File: config.mk
export PLATFORM = ihp-sg13g2
export DESIGN_NAME = ncl_mult3_host_flat
export DESIGN_NICKNAME = d
export VERILOG_FILES = /design/src/rtl/ncl_pkg.sv /design/src/rtl/ncl_mult3_host_if.sv /design/src/rtl/ncl_sync.sv /design/src/rtl/ncl_mult3_host.sv /design/src/flat_wrapper.sv
export SDC_FILE = /design/constraint.sdc
export NUM_CORES = 1
export LEC_CHECK = 0
export BUFFER_PORTS_ARGS = -buffer_cell sg13g2_buf_2
export CAP_MARGIN = 25
export CORE_ASPECT_RATIO = 0.8
export CORE_UTILIZATION = 63
export CTS_BUF_LIST = sg13g2_buf_2
export DETAILED_ROUTE_END_ITERATION = 8
export PLACE_DENSITY = 0.88
export SKIP_CTS_REPAIR_TIMING = 1
export SYNTH_ARGS = -nofsm -noshare
export SYNTH_HDL_FRONTEND = slang
export SYNTH_HIERARCHICAL = 1
export SYNTH_SLANG_ARGS = --single-unit
File: constraint.sdc
create_clock -name clk -period 2.23 [get_ports clk]
set_input_delay 0.446 -clock clk [delete_from_list [all_inputs] [get_ports clk]]
set_output_delay 0.446 -clock clk [all_outputs]
set_load 0.01 [all_outputs]
File: src/rtl/ncl_pkg.sv
// Shared types for the NCL multiplier host: dual-rail encoding, rail codes and FSM states.
package ncl_pkg;

    // {rail1, rail0}
    typedef logic [1:0] dual_rail_logic;

    localparam dual_rail_logic DrNull    = 2'b00;
    localparam dual_rail_logic DrData0   = 2'b01;
    localparam dual_rail_logic DrData1   = 2'b10;
    localparam dual_rail_logic DrIllegal = 2'b11;

    typedef enum logic [2:0] {
        StIdle,
        StData,
        StHold,
        StNull,
        StRecover
    } state_e;

    function automatic dual_rail_logic dr_pack(input logic rail1, input logic rail0);
        return {rail1, rail0};
    endfunction

endpackage

File: src/rtl/ncl_mult3_host_if.sv
// Bundles the binary handshake and the dual-rail NCL multiplier signals of ncl_mult3_host.
interface ncl_mult3_host_if;

    logic       in_valid;
    logic       in_ready;
    logic [2:0] in_a;
    logic [2:0] in_b;
    logic [2:0] a_rail1;
    logic [2:0] a_rail0;
    logic [2:0] b_rail1;
    logic [2:0] b_rail0;
    logic       ko_in;
    logic [5:0] p_rail1;
    logic [5:0] p_rail0;
    logic       ki_out;
    logic       out_valid;
    logic       out_ready;
    logic [5:0] out_p;
    logic       out_err;

    // master: the host block; slave: producer/consumer and the NCL multiplier around it
    modport master (
        input  in_valid, in_a, in_b, ko_in, p_rail1, p_rail0, out_ready,
        output in_ready, a_rail1, a_rail0, b_rail1, b_rail0, ki_out, out_valid, out_p, out_err
    );

    modport slave (
        output in_valid, in_a, in_b, ko_in, p_rail1, p_rail0, out_ready,
        input  in_ready, a_rail1, a_rail0, b_rail1, b_rail0, ki_out, out_valid, out_p, out_err
    );

endinterface

File: src/rtl/ncl_sync.sv
// N-bit multi-flop synchronizer with asynchronous reset for signals from the NCL domain.
module ncl_sync #(
    parameter int unsigned WIDTH       = 1,
    parameter int unsigned SYNC_STAGES = 2
) (
    input  logic             clk,
    input  logic             rst,
    input  logic [WIDTH-1:0] d,
    output logic [WIDTH-1:0] q
);

    logic [WIDTH-1:0] stage_q [SYNC_STAGES];

    always_ff @(posedge clk or posedge rst) begin
        if (rst) begin
            for (int i = 0; i < int'(SYNC_STAGES); i++) begin
                stage_q[i] <= '0;
            end
        end else begin
            stage_q[0] <= d;
            for (int i = 1; i < int'(SYNC_STAGES); i++) begin
                stage_q[i] <= stage_q[i-1];
            end
        end
    end

    assign q = stage_q[SYNC_STAGES-1];

endmodule

File: src/rtl/ncl_mult3_host.sv
// Host for a 3x3 NCL multiplier: turns a binary valid/ready pair into the four-phase
// DATA/NULL dual-rail protocol and decodes the dual-rail product back to binary.
module ncl_mult3_host
    import ncl_pkg::*;
#(
    parameter int unsigned SYNC_STAGES = 2,
    parameter int unsigned TIMEOUT     = 255
) (
    input logic              clk,
    input logic              rst,
    ncl_mult3_host_if.master bus
);

    localparam logic [15:0] TimeoutLast = 16'(TIMEOUT - 1);

    state_e      state_q, state_d;
    logic [2:0]  a_q, a_d, b_q, b_d;
    logic [15:0] cnt_q, cnt_d;
    logic [5:0]  out_p_q, out_p_d;
    logic        out_err_q, out_err_d;
    logic        out_valid_q, in_ready_q, ki_q;
    logic [2:0]  a1_q, a0_q, b1_q, b0_q;
    logic        complete_q, empty_q;

    logic        ko_s;
    logic [11:0] p_s;
    logic [5:0]  p1_s, p0_s;
    logic [5:0]  bit_data, bit_ill;
    logic        complete_now, empty_now, illegal;
    logic        complete, empty, in_data;

    ncl_sync #(
        .WIDTH       (1),
        .SYNC_STAGES (SYNC_STAGES)
    ) u_sync_ko (
        .clk (clk),
        .rst (rst),
        .d   (bus.ko_in),
        .q   (ko_s)
    );

    ncl_sync #(
        .WIDTH       (12),
        .SYNC_STAGES (SYNC_STAGES)
    ) u_sync_p (
        .clk (clk),
        .rst (rst),
        .d   ({bus.p_rail1, bus.p_rail0}),
        .q   (p_s)
    );

    assign p1_s = p_s[11:6];
    assign p0_s = p_s[5:0];

    always_comb begin
        bit_data = '0;
        bit_ill  = '0;
        for (int i = 0; i < 6; i++) begin
            case (dr_pack(p1_s[i], p0_s[i]))
                DrData0, DrData1: bit_data[i] = 1'b1;
                DrIllegal:        bit_ill[i]  = 1'b1;
                default:          ;
            endcase
        end
    end

    assign complete_now = &bit_data;
    assign empty_now    = (p_s == 12'd0);
    assign illegal      = |bit_ill;
    // Wavefronts are only trusted once seen on two consecutive synchronized samples.
    assign complete     = complete_now & complete_q;
    assign empty        = empty_now & empty_q;

    always_comb begin
        state_d   = state_q;
        a_d       = a_q;
        b_d       = b_q;
        cnt_d     = cnt_q;
        out_p_d   = out_p_q;
        out_err_d = 1'b0;
        unique case (state_q)
            StIdle: begin
                if (bus.in_valid && in_ready_q) begin
                    a_d     = bus.in_a;
                    b_d     = bus.in_b;
                    state_d = StData;
                end
            end
            StData: begin
                cnt_d = cnt_q + 16'd1;
                if (illegal) begin
                    out_err_d = 1'b1;
                    state_d   = StRecover;
                end else if (!ko_s && complete) begin
                    out_p_d = p1_s;
                    state_d = StHold;
                end else if (cnt_q == TimeoutLast) begin
                    out_err_d = 1'b1;
                    state_d   = StRecover;
                end
            end
            StHold: begin
                if (illegal) begin
                    out_err_d = 1'b1;
                    state_d   = StRecover;
                end else if (bus.out_ready) begin
                    state_d = StNull;
                end
            end
            StNull: begin
                cnt_d = cnt_q + 16'd1;
                if (ko_s && empty) begin
                    state_d = StIdle;
                end else if (cnt_q == TimeoutLast) begin
                    out_err_d = 1'b1;
                    cnt_d     = '0;
                end
            end
            StRecover: begin
                if (ko_s && empty) begin
                    state_d = StIdle;
                end
            end
            default: state_d = StIdle;
        endcase
        if (state_d != state_q) begin
            cnt_d = '0;
        end
    end

    assign in_data = (state_d == StData) || (state_d == StHold);

    // Outputs toward the asynchronous core are registered so they never glitch.
    always_ff @(posedge clk or posedge rst) begin
        if (rst) begin
            state_q     <= StIdle;
            a_q         <= '0;
            b_q         <= '0;
            cnt_q       <= '0;
            out_p_q     <= '0;
            out_err_q   <= 1'b0;
            out_valid_q <= 1'b0;
            in_ready_q  <= 1'b0;
            ki_q        <= 1'b1;
            a1_q        <= '0;
            a0_q        <= '0;
            b1_q        <= '0;
            b0_q        <= '0;
            complete_q  <= 1'b0;
            empty_q     <= 1'b0;
        end else begin
            state_q     <= state_d;
            a_q         <= a_d;
            b_q         <= b_d;
            cnt_q       <= cnt_d;
            out_p_q     <= out_p_d;
            out_err_q   <= out_err_d;
            out_valid_q <= (state_d == StHold);
            in_ready_q  <= (state_d == StIdle);
            ki_q        <= !((state_d == StNull) || (state_d == StRecover));
            a1_q        <= in_data ? a_d : 3'd0;
            a0_q        <= in_data ? ~a_d : 3'd0;
            b1_q        <= in_data ? b_d : 3'd0;
            b0_q        <= in_data ? ~b_d : 3'd0;
            complete_q  <= complete_now;
            empty_q     <= empty_now;
        end
    end

    assign bus.in_ready  = in_ready_q;
    assign bus.a_rail1   = a1_q;
    assign bus.a_rail0   = a0_q;
    assign bus.b_rail1   = b1_q;
    assign bus.b_rail0   = b0_q;
    assign bus.ki_out    = ki_q;
    assign bus.out_valid = out_valid_q;
    assign bus.out_p     = out_p_q;
    assign bus.out_err   = out_err_q;

endmodule

File: src/flat_wrapper.sv
// flat-port wrapper written by rule: the top's interface ports become plain ports
module ncl_mult3_host_flat import ncl_pkg::*;
#(
    parameter int unsigned SYNC_STAGES = 2,
    parameter int unsigned TIMEOUT     = 255
)
  (clk, rst, bus_in_valid, bus_in_a, bus_in_b, bus_ko_in, bus_p_rail1, bus_p_rail0, bus_out_ready, bus_in_ready, bus_a_rail1, bus_a_rail0, bus_b_rail1, bus_b_rail0, bus_ki_out, bus_out_valid, bus_out_p, bus_out_err);
  ncl_mult3_host_if bus_i ();
  input logic clk;
  input logic rst;
  input wire logic [$bits(bus_i.in_valid)-1:0] bus_in_valid;
  input wire logic [$bits(bus_i.in_a)-1:0] bus_in_a;
  input wire logic [$bits(bus_i.in_b)-1:0] bus_in_b;
  input wire logic [$bits(bus_i.ko_in)-1:0] bus_ko_in;
  input wire logic [$bits(bus_i.p_rail1)-1:0] bus_p_rail1;
  input wire logic [$bits(bus_i.p_rail0)-1:0] bus_p_rail0;
  input wire logic [$bits(bus_i.out_ready)-1:0] bus_out_ready;
  output wire logic [$bits(bus_i.in_ready)-1:0] bus_in_ready;
  output wire logic [$bits(bus_i.a_rail1)-1:0] bus_a_rail1;
  output wire logic [$bits(bus_i.a_rail0)-1:0] bus_a_rail0;
  output wire logic [$bits(bus_i.b_rail1)-1:0] bus_b_rail1;
  output wire logic [$bits(bus_i.b_rail0)-1:0] bus_b_rail0;
  output wire logic [$bits(bus_i.ki_out)-1:0] bus_ki_out;
  output wire logic [$bits(bus_i.out_valid)-1:0] bus_out_valid;
  output wire logic [$bits(bus_i.out_p)-1:0] bus_out_p;
  output wire logic [$bits(bus_i.out_err)-1:0] bus_out_err;
  assign bus_i.in_valid = bus_in_valid;
  assign bus_i.in_a = bus_in_a;
  assign bus_i.in_b = bus_in_b;
  assign bus_i.ko_in = bus_ko_in;
  assign bus_i.p_rail1 = bus_p_rail1;
  assign bus_i.p_rail0 = bus_p_rail0;
  assign bus_i.out_ready = bus_out_ready;
  assign bus_in_ready = bus_i.in_ready;
  assign bus_a_rail1 = bus_i.a_rail1;
  assign bus_a_rail0 = bus_i.a_rail0;
  assign bus_b_rail1 = bus_i.b_rail1;
  assign bus_b_rail0 = bus_i.b_rail0;
  assign bus_ki_out = bus_i.ki_out;
  assign bus_out_valid = bus_i.out_valid;
  assign bus_out_p = bus_i.out_p;
  assign bus_out_err = bus_i.out_err;
  ncl_mult3_host #(.SYNC_STAGES(SYNC_STAGES), .TIMEOUT(TIMEOUT)) u_core (.clk(clk), .rst(rst), .bus(bus_i));
endmodule
==> results of run 1 <==
[worst reg2reg max path: stages, from the launching register on]
cell	delay, ps
dfrbpq_1	230
nor4_2	230
nand4_1	240
and3_2	180
nand3b_1	210
a21oi_2	270
buf_1	220
nor2b_2	50
[flip-flops by register name, summed over array words and instances, names as in the netlist, 3 cells and up]
| signal | cells |
|---|---|
| u_core/b_q | 3 |
| u_core/bus.a_rail0 | 3 |
| u_core/bus.b_rail0 | 3 |
| u_core/a_q | 3 |
| u_core/cnt_q | 16 |
| u_core/state_q | 3 |
| u_core/bus.b_rail1 | 3 |
| u_core/bus.out_p | 6 |
| u_core/u_sync_p/q | 12 |
| u_core/bus.a_rail1 | 3 |
| u_core/u_sync_p/stage_q | 12 |
[cell families (layout without fill, tap and decap cells)]
family | count (synthesis) | count (layout) | share of synthesized area [%]
simple gates | 118 | 118 | 20.4
flops | 75 | 75 | 61.4
compound gates | 40 | 40 | 7.27
buf+inv | 40 | 101 | 5.31
mux | 12 | 12 | 3.64
xor+xnor | 8 | 8 | 1.94
[synthesized netlist by cell type, types with 3 or more instances]
master,instances
o21ai_1,4
nor4_1,3
nand3_1,16
buf_1,19
a21oi_2,3
and4_1,5
a21o_1,9
nand4_1,16
nor2_2,8
nor4_2,5
nand3b_1,4
and2_1,7
inv_1,13
mux2_1,12
nor3_1,5
xnor2_1,6
a22oi_1,13
nor2_1,16
dfrbpq_1,75
or3_1,3
and3_1,6
nand2b_1,3
a21oi_1,11
nand2_1,14
[per-layer routing]
metal | GRT usage (%) | share of wire (%) | vias up
Metal5 | 0 | 0 | -
Metal4 | 0.0809 | 4.5 | 0
Metal3 | 12.3 | 45 | 87
Metal2 | 19.4 | 51 | 1048
Metal1 | - | - | 1195
[report_power, final]
group,switching (mW),internal [mW],total (mW)
combinational,0.285,0.180,0.465
clock,0.272,0.155,0.426
sequential,0.0560,2.04,2.09
total,0.613,2.37,2.98
[cell type report]
class	instances	area (µm²)	area share, %
clock buffer	17	154	2.38
clock inverter	5	27.2	0.420
inverter	15	85.3	1.32
multi-input combinational	178	1990	30.7
sequential	75	3670	56.7
timing repair buffer	64	544	8.41
[worst paths after layout]
kind                                          to  slack [ps]  depth (start not counted)
max in group asynchronous  u_core/bus.b_rail1[1]        1320                          4
setup / recovery           u_core/bus.a_rail1[2]         500                          7
setup reg to reg           u_core/bus.a_rail1[2]         500                          7
hold / removal              u_core/u_sync_p/q[9]         190                          0
min in group asynchronous     u_core/u_sync_ko/q         350                          2
hold reg to reg             u_core/u_sync_p/q[9]         190                          0
[stage by stage]
stage / utilization [%] / hold WS [ps] / cells / power [mW]
5_1_grt: 71.8 / 142 / 354 / 3.10
2_1_floorplan: - / 184 / 293 / 2.43
4_1_cts: 71.8 / 192 / 354 / 2.99
3_3_place_gp: 69.8 / 184 / 332 / 2.56
6_report: 71.8 / 195 / 354 / 2.98
3_5_place_dp: 69.8 / 184 / 332 / 2.58
==> results.md, run 1 <==
Global route:
- The wire length of the first global-routing pass is 14900 µm.
- The via count of the first global-routing pass came to 2350.
- The number of antenna violations at the first check in global routing came to 0.
- Entering global routing, the biggest net connects 17 pins.
- Across every metal layer, demand over resource in global routing totals 7.75%.
- The global route total overflow is 0.

Place:
- After detailed placement, the total cell area comes to 6290 µm².
- At the placement stage, the worst setup path has a slack of 519 ps.
- At the end of routability-driven placement, the weighted congestion stood at roughly 0.48.
- Input and output buffers added on the ports amount to 44.
- The HPWL reported at the end of detailed placement is between 7000 and 8000 µm.

Hold path:
- The worst hold path begins at u_core/u_sync_p/stage_q[21].
- The path class of the lowest-slack min-delay path is flip-flop to flip-flop.

Status:
- The final reports fail on fanout limit.
- The run finished, with violations left.

Clocking:
- The clock root buffer master is buf_2.
- The clock latency on the worst-skew pair is 330 ps.
- Clock-pin slew was measured on the worst setup and hold paths at roughly 60 ps.
- Counting every sink on the clock net gives 75.
- The number of CTS-inserted buffers is 17.
- The CTS tree is done.
- In this run the deepest clock path goes through 2 buffers.
- CTS built an H-tree with a depth of 4.

Timing:
- The final count of pins violating max slew is 0.
- Of the available clock period, the critical path in the final layout requires 77.7%.
- Once routing completed, OpenROAD measured the worst setup slack at 498 ps.
- The max-slew headroom at the worst pin is 81.6%.
- The number of endpoints with negative hold slack in the final report is 0.
- The aggregate negative setup slack is 0 ps.
- The maximum frequency from static timing analysis is 577 MHz.
- Setup repair after global routing left no endpoint under its margin.
- The minimum clock period is about 1700 ps.
- Setup violations remaining at the end of the flow were counted as 0.
- The largest clock skew in the final design is between 10 and 15 ps.
- The max-fanout violation count came to 1.
- For the pin with the worst max-slew slack, the measured transition is 462 ps.

Synth:
- The most used flip-flop cell after synthesis is dfrbpq_1.
- dfrbpq_1 takes more of the synthesized area than any other cell.
- Yosys printed 6 warnings.
- Counting every instance in the synthesized netlist gives 293.
- The unique cell type count in the Yosys netlist is 34.
- The total of flip-flops plus latches after synthesis is between 70 and 80.
- The synthesized netlist occupies a cell area of about 6000 µm².
- The area share of the largest cell type after synthesis is 61.4%.
- The synthesized area divided by synthesized cell count is 20.4 µm².
- The sequential share of the synthesized area is between 60 and 70%.
- By area the synthesized netlist is led by dfrbpq_1 (61%), mux2_1 (3.6%), nand4_1 (2.9%), nand3_1 (2.4%), a22oi_1 (2.4%).
- The number of nets in the synthesized netlist is between 300 and 400.

Setup path:
- The worst register-to-register path begins at u_core/u_sync_p/q[10].
- STA puts the critical path data required time at 2440 ps.
- The stage delay of the slowest cell on the critical path is 270 ps.
- The arrival time at the worst endpoint is 1940 ps.
- The kind of end point of the critical path is a flip-flop.
- The worst setup path is launched from a flip-flop.
- The cell at the slowest stage of the critical path is a21oi_2.
- The critical path is of the flip-flop to flip-flop type.
- The signal on the critical path passes through nor4_2, nand4_1, and3_2, nand3b_1, a21oi_2, buf_1, nor2b_2.
- In this run the worst setup path begins at u_core/u_sync_p/q[10].
- The kind of cell with the highest combined delay along the critical path is simple AND/OR/NAND/NOR gates.
- The count of buffering cells on the critical path with inverters included is 1.
- The worst-path maximum fanout is 8.

Drt:
- Using the TritonRoute via totals, the vias-per-cell ratio works out to 6.58.
- The wire length reported by the detailed router is 9330 µm.
- The number of detailed-routing iterations run before antenna repair is 4.
- After detailed routing, the number of remaining DRC violations is 0.
- After detailed routing, the Metal4 layer carries about 420 µm of wire.
- The Metal3 wire length is 4190 µm.
- The number of nets with antenna violations after detailed routing is 0.
- For this block, the initial DRC count from the detailed router was approximately 160.
- After detailed routing, the average wire length per cell comes to 26.4 µm.
- The count of vias placed by the detailed router is 2330.
- In the final routing, the length of wire on Metal2 measures 4730 µm.

Power:
- IR analysis of the VDD net gives a maximum drop of 0.00974 V.
- The power density of the placed cells is 461 nW/µm².
- The leakage power of the design is ~200 nW.

Finish:
- Fill cells in the final layout number 380.
- The post-route standard cell area excluding fillers is 6480 µm².
- Leaving out fill and tap cells, the most frequent cells in the layout are dfrbpq_1 (75), buf_2 (61), buf_1 (20), inv_1 (18).
- 0 antenna diodes ended up in the layout.
- The library cell used most frequently in the layout, excluding fill and tap cells, is dfrbpq_1.
- The fraction of layout cells with a size suffix above 1 is 23.4%.
- The growth of design area from synthesis to finish is 8.25%.
- The final layout contains ~370 nets.

Floorplanning:
- The die covers 17600 µm².
- The chip width is 144 µm.
- The vertical die dimension is 122 µm.
- For this configuration, the core starts out at a cell density of 66.3%.
- In this run the count of I/O pins placed on the die edge is 45.
- The tap cell count is 0.
- The number of placement rows is 22.
- After floorplanning, the core was sized to cover roughly 9000 µm².

Flow run:
- The tool flagged a number of max-cap violations equal to 0.
Note: power is estimated with default switching activity, not from simulation.
==> run 2, diff against run 1 <==
--- a/config.mk
+++ b/config.mk
@@ -8,10 +8,10 @@
 export BUFFER_PORTS_ARGS = -buffer_cell sg13g2_buf_2
 export CAP_MARGIN = 25
 export CORE_ASPECT_RATIO = 0.8
-export CORE_UTILIZATION = 63
+export CORE_UTILIZATION = 58
 export CTS_BUF_LIST = sg13g2_buf_2
 export DETAILED_ROUTE_END_ITERATION = 8
-export PLACE_DENSITY = 0.88
+export PLACE_DENSITY = 0.82
 export SKIP_CTS_REPAIR_TIMING = 1
 export SYNTH_ARGS = -nofsm -noshare
 export SYNTH_HDL_FRONTEND = slang
==> constraint.sdc (replaced) <==
create_clock -name clk -period 1.7 [get_ports clk]
set_input_delay 0.34 -clock clk [delete_from_list [all_inputs] [get_ports clk]]
set_output_delay 0.34 -clock clk [all_outputs]
set_load 0.01 [all_outputs]
==> run 2 against run 1 <==
  * The run still ends with fanout limit unresolved
  * Via count is 0.52% lower
  * Worst setup slack worse by 320 ps
  * Sequential power is 31% higher
  * Critical endpoint is now u_core/bus.a_rail1[0]
  * Die area is 6.3% higher
  * Design area is 0.84% higher
  * Combinational power is 41% higher
  * Fmax is 14% higher
==> results.md, run 2 (same netlist as run 1, synthesis figures left out) <==
Status:
- The run finished, with violations left.
- The final reports fail on fanout limit.

Floorplanning:
- The effective utilization at floorplan is 60.7%.
- In this run the core area contains 23 standard-cell rows.
- The die is 126 µm tall.
- In this run the count of I/O pins placed on the die edge is 45.
- The area of the die is about 19000 µm².
- The floorplan step defined a core boundary enclosing 9850 µm².
- The chip width is 149 µm.
- The design received a total of 0 well taps at floorplan.

Place:
- The total of buffers placed on input and output ports is 44.
- The instance count after placement with tap cells included is 331.
- After legalization and detailed placement, the total HPWL measured 7080 µm.
- At the end of routability-driven placement, the weighted congestion stood at 0.481.

Finish:
- Ranked by flip-flop count, first place goes to u_core/cnt_q.
- The top cell types in the final layout, fill and taps aside, are dfrbpq_1 (75), buf_2 (65), inv_1 (18).
- Leaving out fill and tap cells, the most frequent cell in the layout is dfrbpq_1.
- The growth of design area from synthesis to finish is 9.16%.
- Once layout is complete, the cells apart from fillers number 355.
- The repair_antennas step left the layout with diodes totalling 0.
- The footprint of the flip-flops and latches is 3670 µm².
- The fraction of layout cells with a size suffix above 1 is 25.4%.
- The combined area of the multi-input logic cells is 1990 µm².
- The post-layout net count is 375.
- Fill cells in the final layout number 452.
- The number of flip-flops under the largest register name is 16.

Setup path:
- The worst-path maximum fanout is 7.
- Together, buffers and inverters on the worst path number 1.
- The arrival time at the worst endpoint is between 1500 and 2000 ps.
- The critical path goes through nor4_2, nand4_1, and3_2, nand3b_1, a21oi_2, buf_8, nor2_2.
- The largest individual stage delay along the critical path comes from the cell a21oi_2.
- The worst setup path is of the flip-flop to flip-flop kind.
- The kind of launch point of the worst setup path is a flip-flop.
- The stage delay of the slowest cell on the critical path is between 200 and 300 ps.
- The kind of end point of the critical path is a flip-flop.
- The dominant delay contributor by cell family on the critical path is simple AND/OR/NAND/NOR gates.
- The data required time of the worst path is 1900 ps.

Drt:
- After detailed routing, the number of remaining DRC violations is 0.
- The mean routed wirelength per cell is roughly 27 µm.
- Wire segments on Metal4 add up to between 200 and 300 µm in the final route.
- The Metal3 wire length is 4670 µm.
- The via-per-instance ratio is 6.53.
- The number of detailed-routing iterations run before antenna repair is 4.
- The count of vias placed by the detailed router is 2318.
- The wire length reported by the detailed router is 9460 µm.
- The routed length on Metal2 is between 4000 and 5000 µm.
- The detailed router finished its first iteration with 132 violations.
- In this run the remaining antenna-violating nets after routing total 0.

Power:
- For this design the ratio of total power to cell area is between 600 and 700 nW/µm².
- Summing internal, switching and leakage power gives roughly 4.0 mW.
- In this run the static leakage power is 245 nW.
- The worst ir drop on vdd is 0.00764 V.

Timing:
- The maximum frequency from static timing analysis is 659 MHz.
- The final count of pins violating max slew came to 0.
- Setup total negative slack on the finished layout was measured at 0 ps.
- Setup repair after global routing left no endpoint under its margin.
- The number of endpoints failing setup at the final stage is 0.
- Dividing the final minimum period by the clock period gives 89.3%.
- On the final layout, the worst hold slack is 109 ps.
- The max-fanout violation count is 1.
- The measured slew at the worst slew-check pin is ~350 ps.
- Subtracting the final worst setup slack from the clock period gives 1520 ps.
- Between clock sinks in the finished design, the worst skew comes to about 18 ps.
- The number of endpoints with negative hold slack in the final report is 0.
- Measured against its own limit, the worst slew margin works out to 86.0%.

Hold path:
- The path class of the tightest hold or removal check is primary input to flip-flop.

Clocking:
- After clock tree synthesis, the clock-pin slew on the worst setup and hold paths is about 60 ps.
- The number of buffers on the longest clock path is 2.
- The clock latency on the worst-skew pair is 320 ps.
- The CTS sink count is 75.
- TritonCTS created 17 clock buffers.
- The CTS tree is done.
- The H-tree depth is 4.
- The root buffer cell chosen for the clock tree is buf_2.

Global route:
- The first global-routing pass estimated 15100 µm of wire.
- The largest net degree at the start of global routing is 17.
- The total global routing track utilization is 7.24%.
- The number of antenna violations at the first check in global routing is 0.
- The via count of the first global-routing pass was 2368.
- Summed over all layers, the global routing overflow is 0.

Flow run:
- Max-cap violations in this run came to 0.
[run 2: cell count changes in the layout (fill, tap and decap cells not counted)]
cell | before | now
buf_1 | 20 | 14
buf_2 | 61 | 65
buf_4 | 0 | 1
buf_8 | 0 | 2
[run 2: layout make-up]
class | instances | share of cell area, %
multi-input cells | 178 | 30.5
clock buffers | 17 | 2.36
flip-flops and latches | 75 | 56.3
repair buffers | 65 | 9.17
clock inverters | 5 | 0.417
inverters | 15 | 1.31
[run 2: final timing paths]
| check | from | endpoint | slack [ps] | cells past startpoint |
|---|---|---|---|---|
| max | u_core/u_sync_p/q[7] | u_core/bus.a_rail1[0] | 180 | 7 |
| min | bus_p_rail0[0] | u_core/u_sync_p/stage_q[12] | 110 | 1 |
| max reg2reg | u_core/u_sync_p/q[7] | u_core/bus.a_rail1[0] | 180 | 7 |
| min reg2reg | u_core/u_sync_p/stage_q[20] | u_core/u_sync_p/q[8] | 190 | 0 |
| max in group asynchronous | rst | u_core/cnt_q[15] | 860 | 4 |
| min in group asynchronous | rst | u_core/u_sync_ko/stage_q[1] | 250 | 2 |
[run 2: metal layers]
| metal | part of all wire (%) | global-route usage [%] |
|---|---|---|
| Metal5 | 0.11 | 0 |
| Metal4 | 2.9 | 0 |
| Metal3 | 49 | 12.8 |
| Metal2 | 48 | 16.6 |
[run 2: power breakdown]
group	switching (mW)	internal, mW
logic	0.378	0.277
clock network	0.366	0.203
registers	0.0741	2.67
[run 2: through the flow]
stage	utilization [%]	setup WS (ps)	instance area [µm²]
after floorplan	-	295	5980
after global placement	64.1	189	6320
after detailed placement	64.1	157	6320
after CTS	66.0	124	6500
after global routing	66.3	52.3	6530
final	66.3	182	6530
==> run 3, diff against run 2 <==
--- a/config.mk
+++ b/config.mk
@@ -7,9 +7,8 @@
 export LEC_CHECK = 0
 export BUFFER_PORTS_ARGS = -buffer_cell sg13g2_buf_2
 export CAP_MARGIN = 25
-export CORE_ASPECT_RATIO = 0.8
 export CORE_UTILIZATION = 58
-export CTS_BUF_LIST = sg13g2_buf_2
+export CTS_BUF_LIST = sg13g2_buf_4
 export DETAILED_ROUTE_END_ITERATION = 8
 export PLACE_DENSITY = 0.82
 export SKIP_CTS_REPAIR_TIMING = 1
==> run 3 against run 2 <==
  * Clock power increased by 32%
  * Via count increased by 1.9%
  * Wire length decreased by 3.0%
  * Die area decreased by 0.24%
  * The run still ends with fanout limit unresolved
  * Critical path type unchanged
  * Design area increased by 1.2%
  * Highest routed layer unchanged
==> results.md, run 3 (same netlist as run 1, synthesis figures left out) <==
Flow run:
- Across the run, the number of max-cap violations was 0.

Timing:
- The final count of pins violating max slew is 0.
- Setup slack closes at between 100 and 150 ps.
- The worst path needs 1560 ps of the cycle, external delays included.
- The maximum frequency from static timing analysis is 641 MHz.
- Across all hold checks on the routed design, the worst slack comes to 141 ps.
- The aggregate negative setup slack is 0 ps.
- The final cycle utilization of the critical path is 91.8%.
- The max-fanout violation count is 1.
- At the pin with the least slew margin, the transition time is 404 ps.
- Measured against its own limit, the worst slew margin works out to about 84%.
- Across the routed clock network, the largest skew measured is 6.30 ps.
- The number of endpoints with negative hold slack in the final report was 0.
- Setup repair after global routing left no endpoint under its margin.
- The number of endpoints failing setup at the final stage is 0.

Place:
- In this run the cell area measured after placement is 6310 µm².
- Once placement completed, the tool counted placed cells totaling between 300 and 400.
- The global placer's final weighted congestion is 0.473.
- The count of buffers added on input and output ports is 44.
- The setup slack after placement is 117 ps.
- Detailed placement finished with a half-perimeter wire length of 6680 µm.

Clocking:
- The CTS sink count is 75.
- TritonCTS built the clock tree.
- The number of buffers on the longest clock path is 2.
- Clock-pin slew was measured on the worst setup and hold paths at approximately 40 ps.
- The clock latency on the worst-skew pair is 290 ps.
- Clock tree synthesis inserted a total of 17 buffers.
- The H-tree depth is 4.
- The clock root buffer master is buf_4.

Floorplanning:
- From left edge to right edge, the die measures ~140 µm.
- The area of the die is 18600 µm².
- The tap cell count is 0.
- During I/O placement, the number of pins put on the boundary was between 40 and 50.
- The floorplan step defined a core boundary enclosing 9950 µm².
- The vertical die dimension is around 140 µm.
- Once the floorplan was initialized, standard cells occupied 60.1% of the core.
- The floorplan has 26 rows.

Drt:
- The count of vias placed by the detailed router is between 2k and 2.5k.
- The via-per-instance ratio is 6.62.
- The DRC violation total after the first TritonRoute iteration is 161.
- After detailed routing, the average wire length per cell comes to approximately 26 µm.
- Once detail routing completed, the nets flagged for antenna violations numbered 0.
- The final routed DRC violation total is 0.
- The wire length reported by the detailed router is 9180 µm.
- The first TritonRoute pass finished after 4 iterations.

Setup path:
- The worst setup path is launched from a flip-flop.
- Measured in cells, the most critical reg-to-reg path has a length of 7.
- In this run the worst path has a maximum fanout of 8.
- STA classifies the critical path endpoint as a flip-flop.
- The setup path with the least slack is of type flip-flop to flip-flop.
- Data on the critical path is required at its endpoint by 1870 ps.
- The arrival time at the worst endpoint is 1740 ps.

Global route:
- The total global routing track utilization is about 7.2%.
- The via count of the first global-routing pass is 2349.
- The largest net degree at the start of global routing is 17.
- The number of antenna violations at the first check in global routing is 0.
- The first global-routing pass estimated 14700 µm of wire.
- After global routing the overflow that remains totals 0.

Finish:
- The register with the most flip-flops in the layout has 16 of them.
- The fraction of layout cells with a size suffix above 1 is 24.4%.
- The growth of design area from synthesis to finish is 10.5%.
- Counting the fill cells in the layout gives between 400 and 500.
- Leaving out fill and tap cells, the most frequent cell in the layout is dfrbpq_1.
- The finished cells cover about 6600 µm².
- The utilization after layout is 66.4%.
- The antenna diode instance count is 0.
- The library cells used most frequently in the layout, excluding fill and tap cells, are dfrbpq_1 (75), buf_2 (46), buf_4 (19), buf_1 (19), inv_1 (18).
- The count of placed standard cells in the final layout, fillers left out is 357.
- The register with the most flip-flops in the final layout is u_core/cnt_q.
- The post-layout net count is 377.

Status:
- The run finished, with violations left.
- The final reports fail on fanout limit.

Power:
- IR analysis of the VDD net gives a maximum drop of 0.00922 V.
- The share of total power dissipated in combinational logic is about 15%.
- The internal power of the cells totals 3.31 mW.
- The analysis attributes to net switching a power of 0.820 mW.
- Of the total power, the share spent switching nets is approximately a fifth.
- Of the total power, the clock network draws a little under a fifth.
- The final total power is 4.13 mW.
- The leakage power of the design is 242 nW.
- The power density of the placed cells is 625 nW/µm².
- Per report_power, the sequential group accounts for around 67% of the total.

Hold path:
- Counting instances, the worst hold path has a depth of 1.
- The path class of the lowest-slack min-delay path is primary input to flip-flop.
==> run 3: changes by cell type in the layout (fill, tap and decap cells not counted) <==
cell / before / now
buf_2: 65 / 46
buf_4: 1 / 19
buf_8: 2 / 0
buf_1: 14 / 19
==> run 3: per-layer routing <==
layer	wire (µm)	part of all wire, %	track usage, %	vias up
Metal4	422	4.6	0.203	2
Metal5	1	0.011	0	-
Metal3	3870	42	10.4	84
Metal2	4880	53	19.2	1068
Metal1	-	-	-	1209
==> run 3: critical path, cell delays in order (launching register included) <==
cell	delay, ps
dfrbpq_1	210
nor4_2	180
nand4_1	260
and3_2	200
nand3b_1	180
a21oi_2	170
buf_2	190
nor2_2	50
==> run 3: path summary, 6_finish.rpt <==
kind	startpoint	end	slack, ps
hold reg to reg	u_core/u_sync_p/stage_q[16]	u_core/u_sync_p/q[4]	190
max in group asynchronous	rst	u_core/b_q[2]	830
hold / removal	bus_p_rail1[0]	u_core/u_sync_p/stage_q[18]	140
setup reg to reg	u_core/u_sync_p/q[7]	u_core/bus.b_rail0[0]	140
setup / recovery	u_core/u_sync_p/q[7]	u_core/bus.b_rail0[0]	140
min in group asynchronous	rst	u_core/u_sync_ko/q	270
==> run 3: cell type report <==
class	instances	area [µm²]	area share (%)
Multi-Input combinational cell	178	1990	30.1
Inverter	15	85.3	1.29
Sequential cell	75	3670	55.6
Clock inverter	5	27.2	0.412
Clock buffer	17	247	3.73
Timing Repair Buffer	67	584	8.84
==> run 3: power groups by stage <==
stage | Sequential [mW] | Clock (mW) | Combinational (mW)
6_report | 2.76 | 0.753 | 0.620
5_1_grt | 2.77 | 0.845 | 0.686
4_1_cts | 2.76 | 0.776 | 0.601
3_5_place_dp | 2.79 | 0 | 0.595
3_3_place_gp | 2.78 | 0 | 0.587
2_1_floorplan | 2.78 | 0 | 0.411
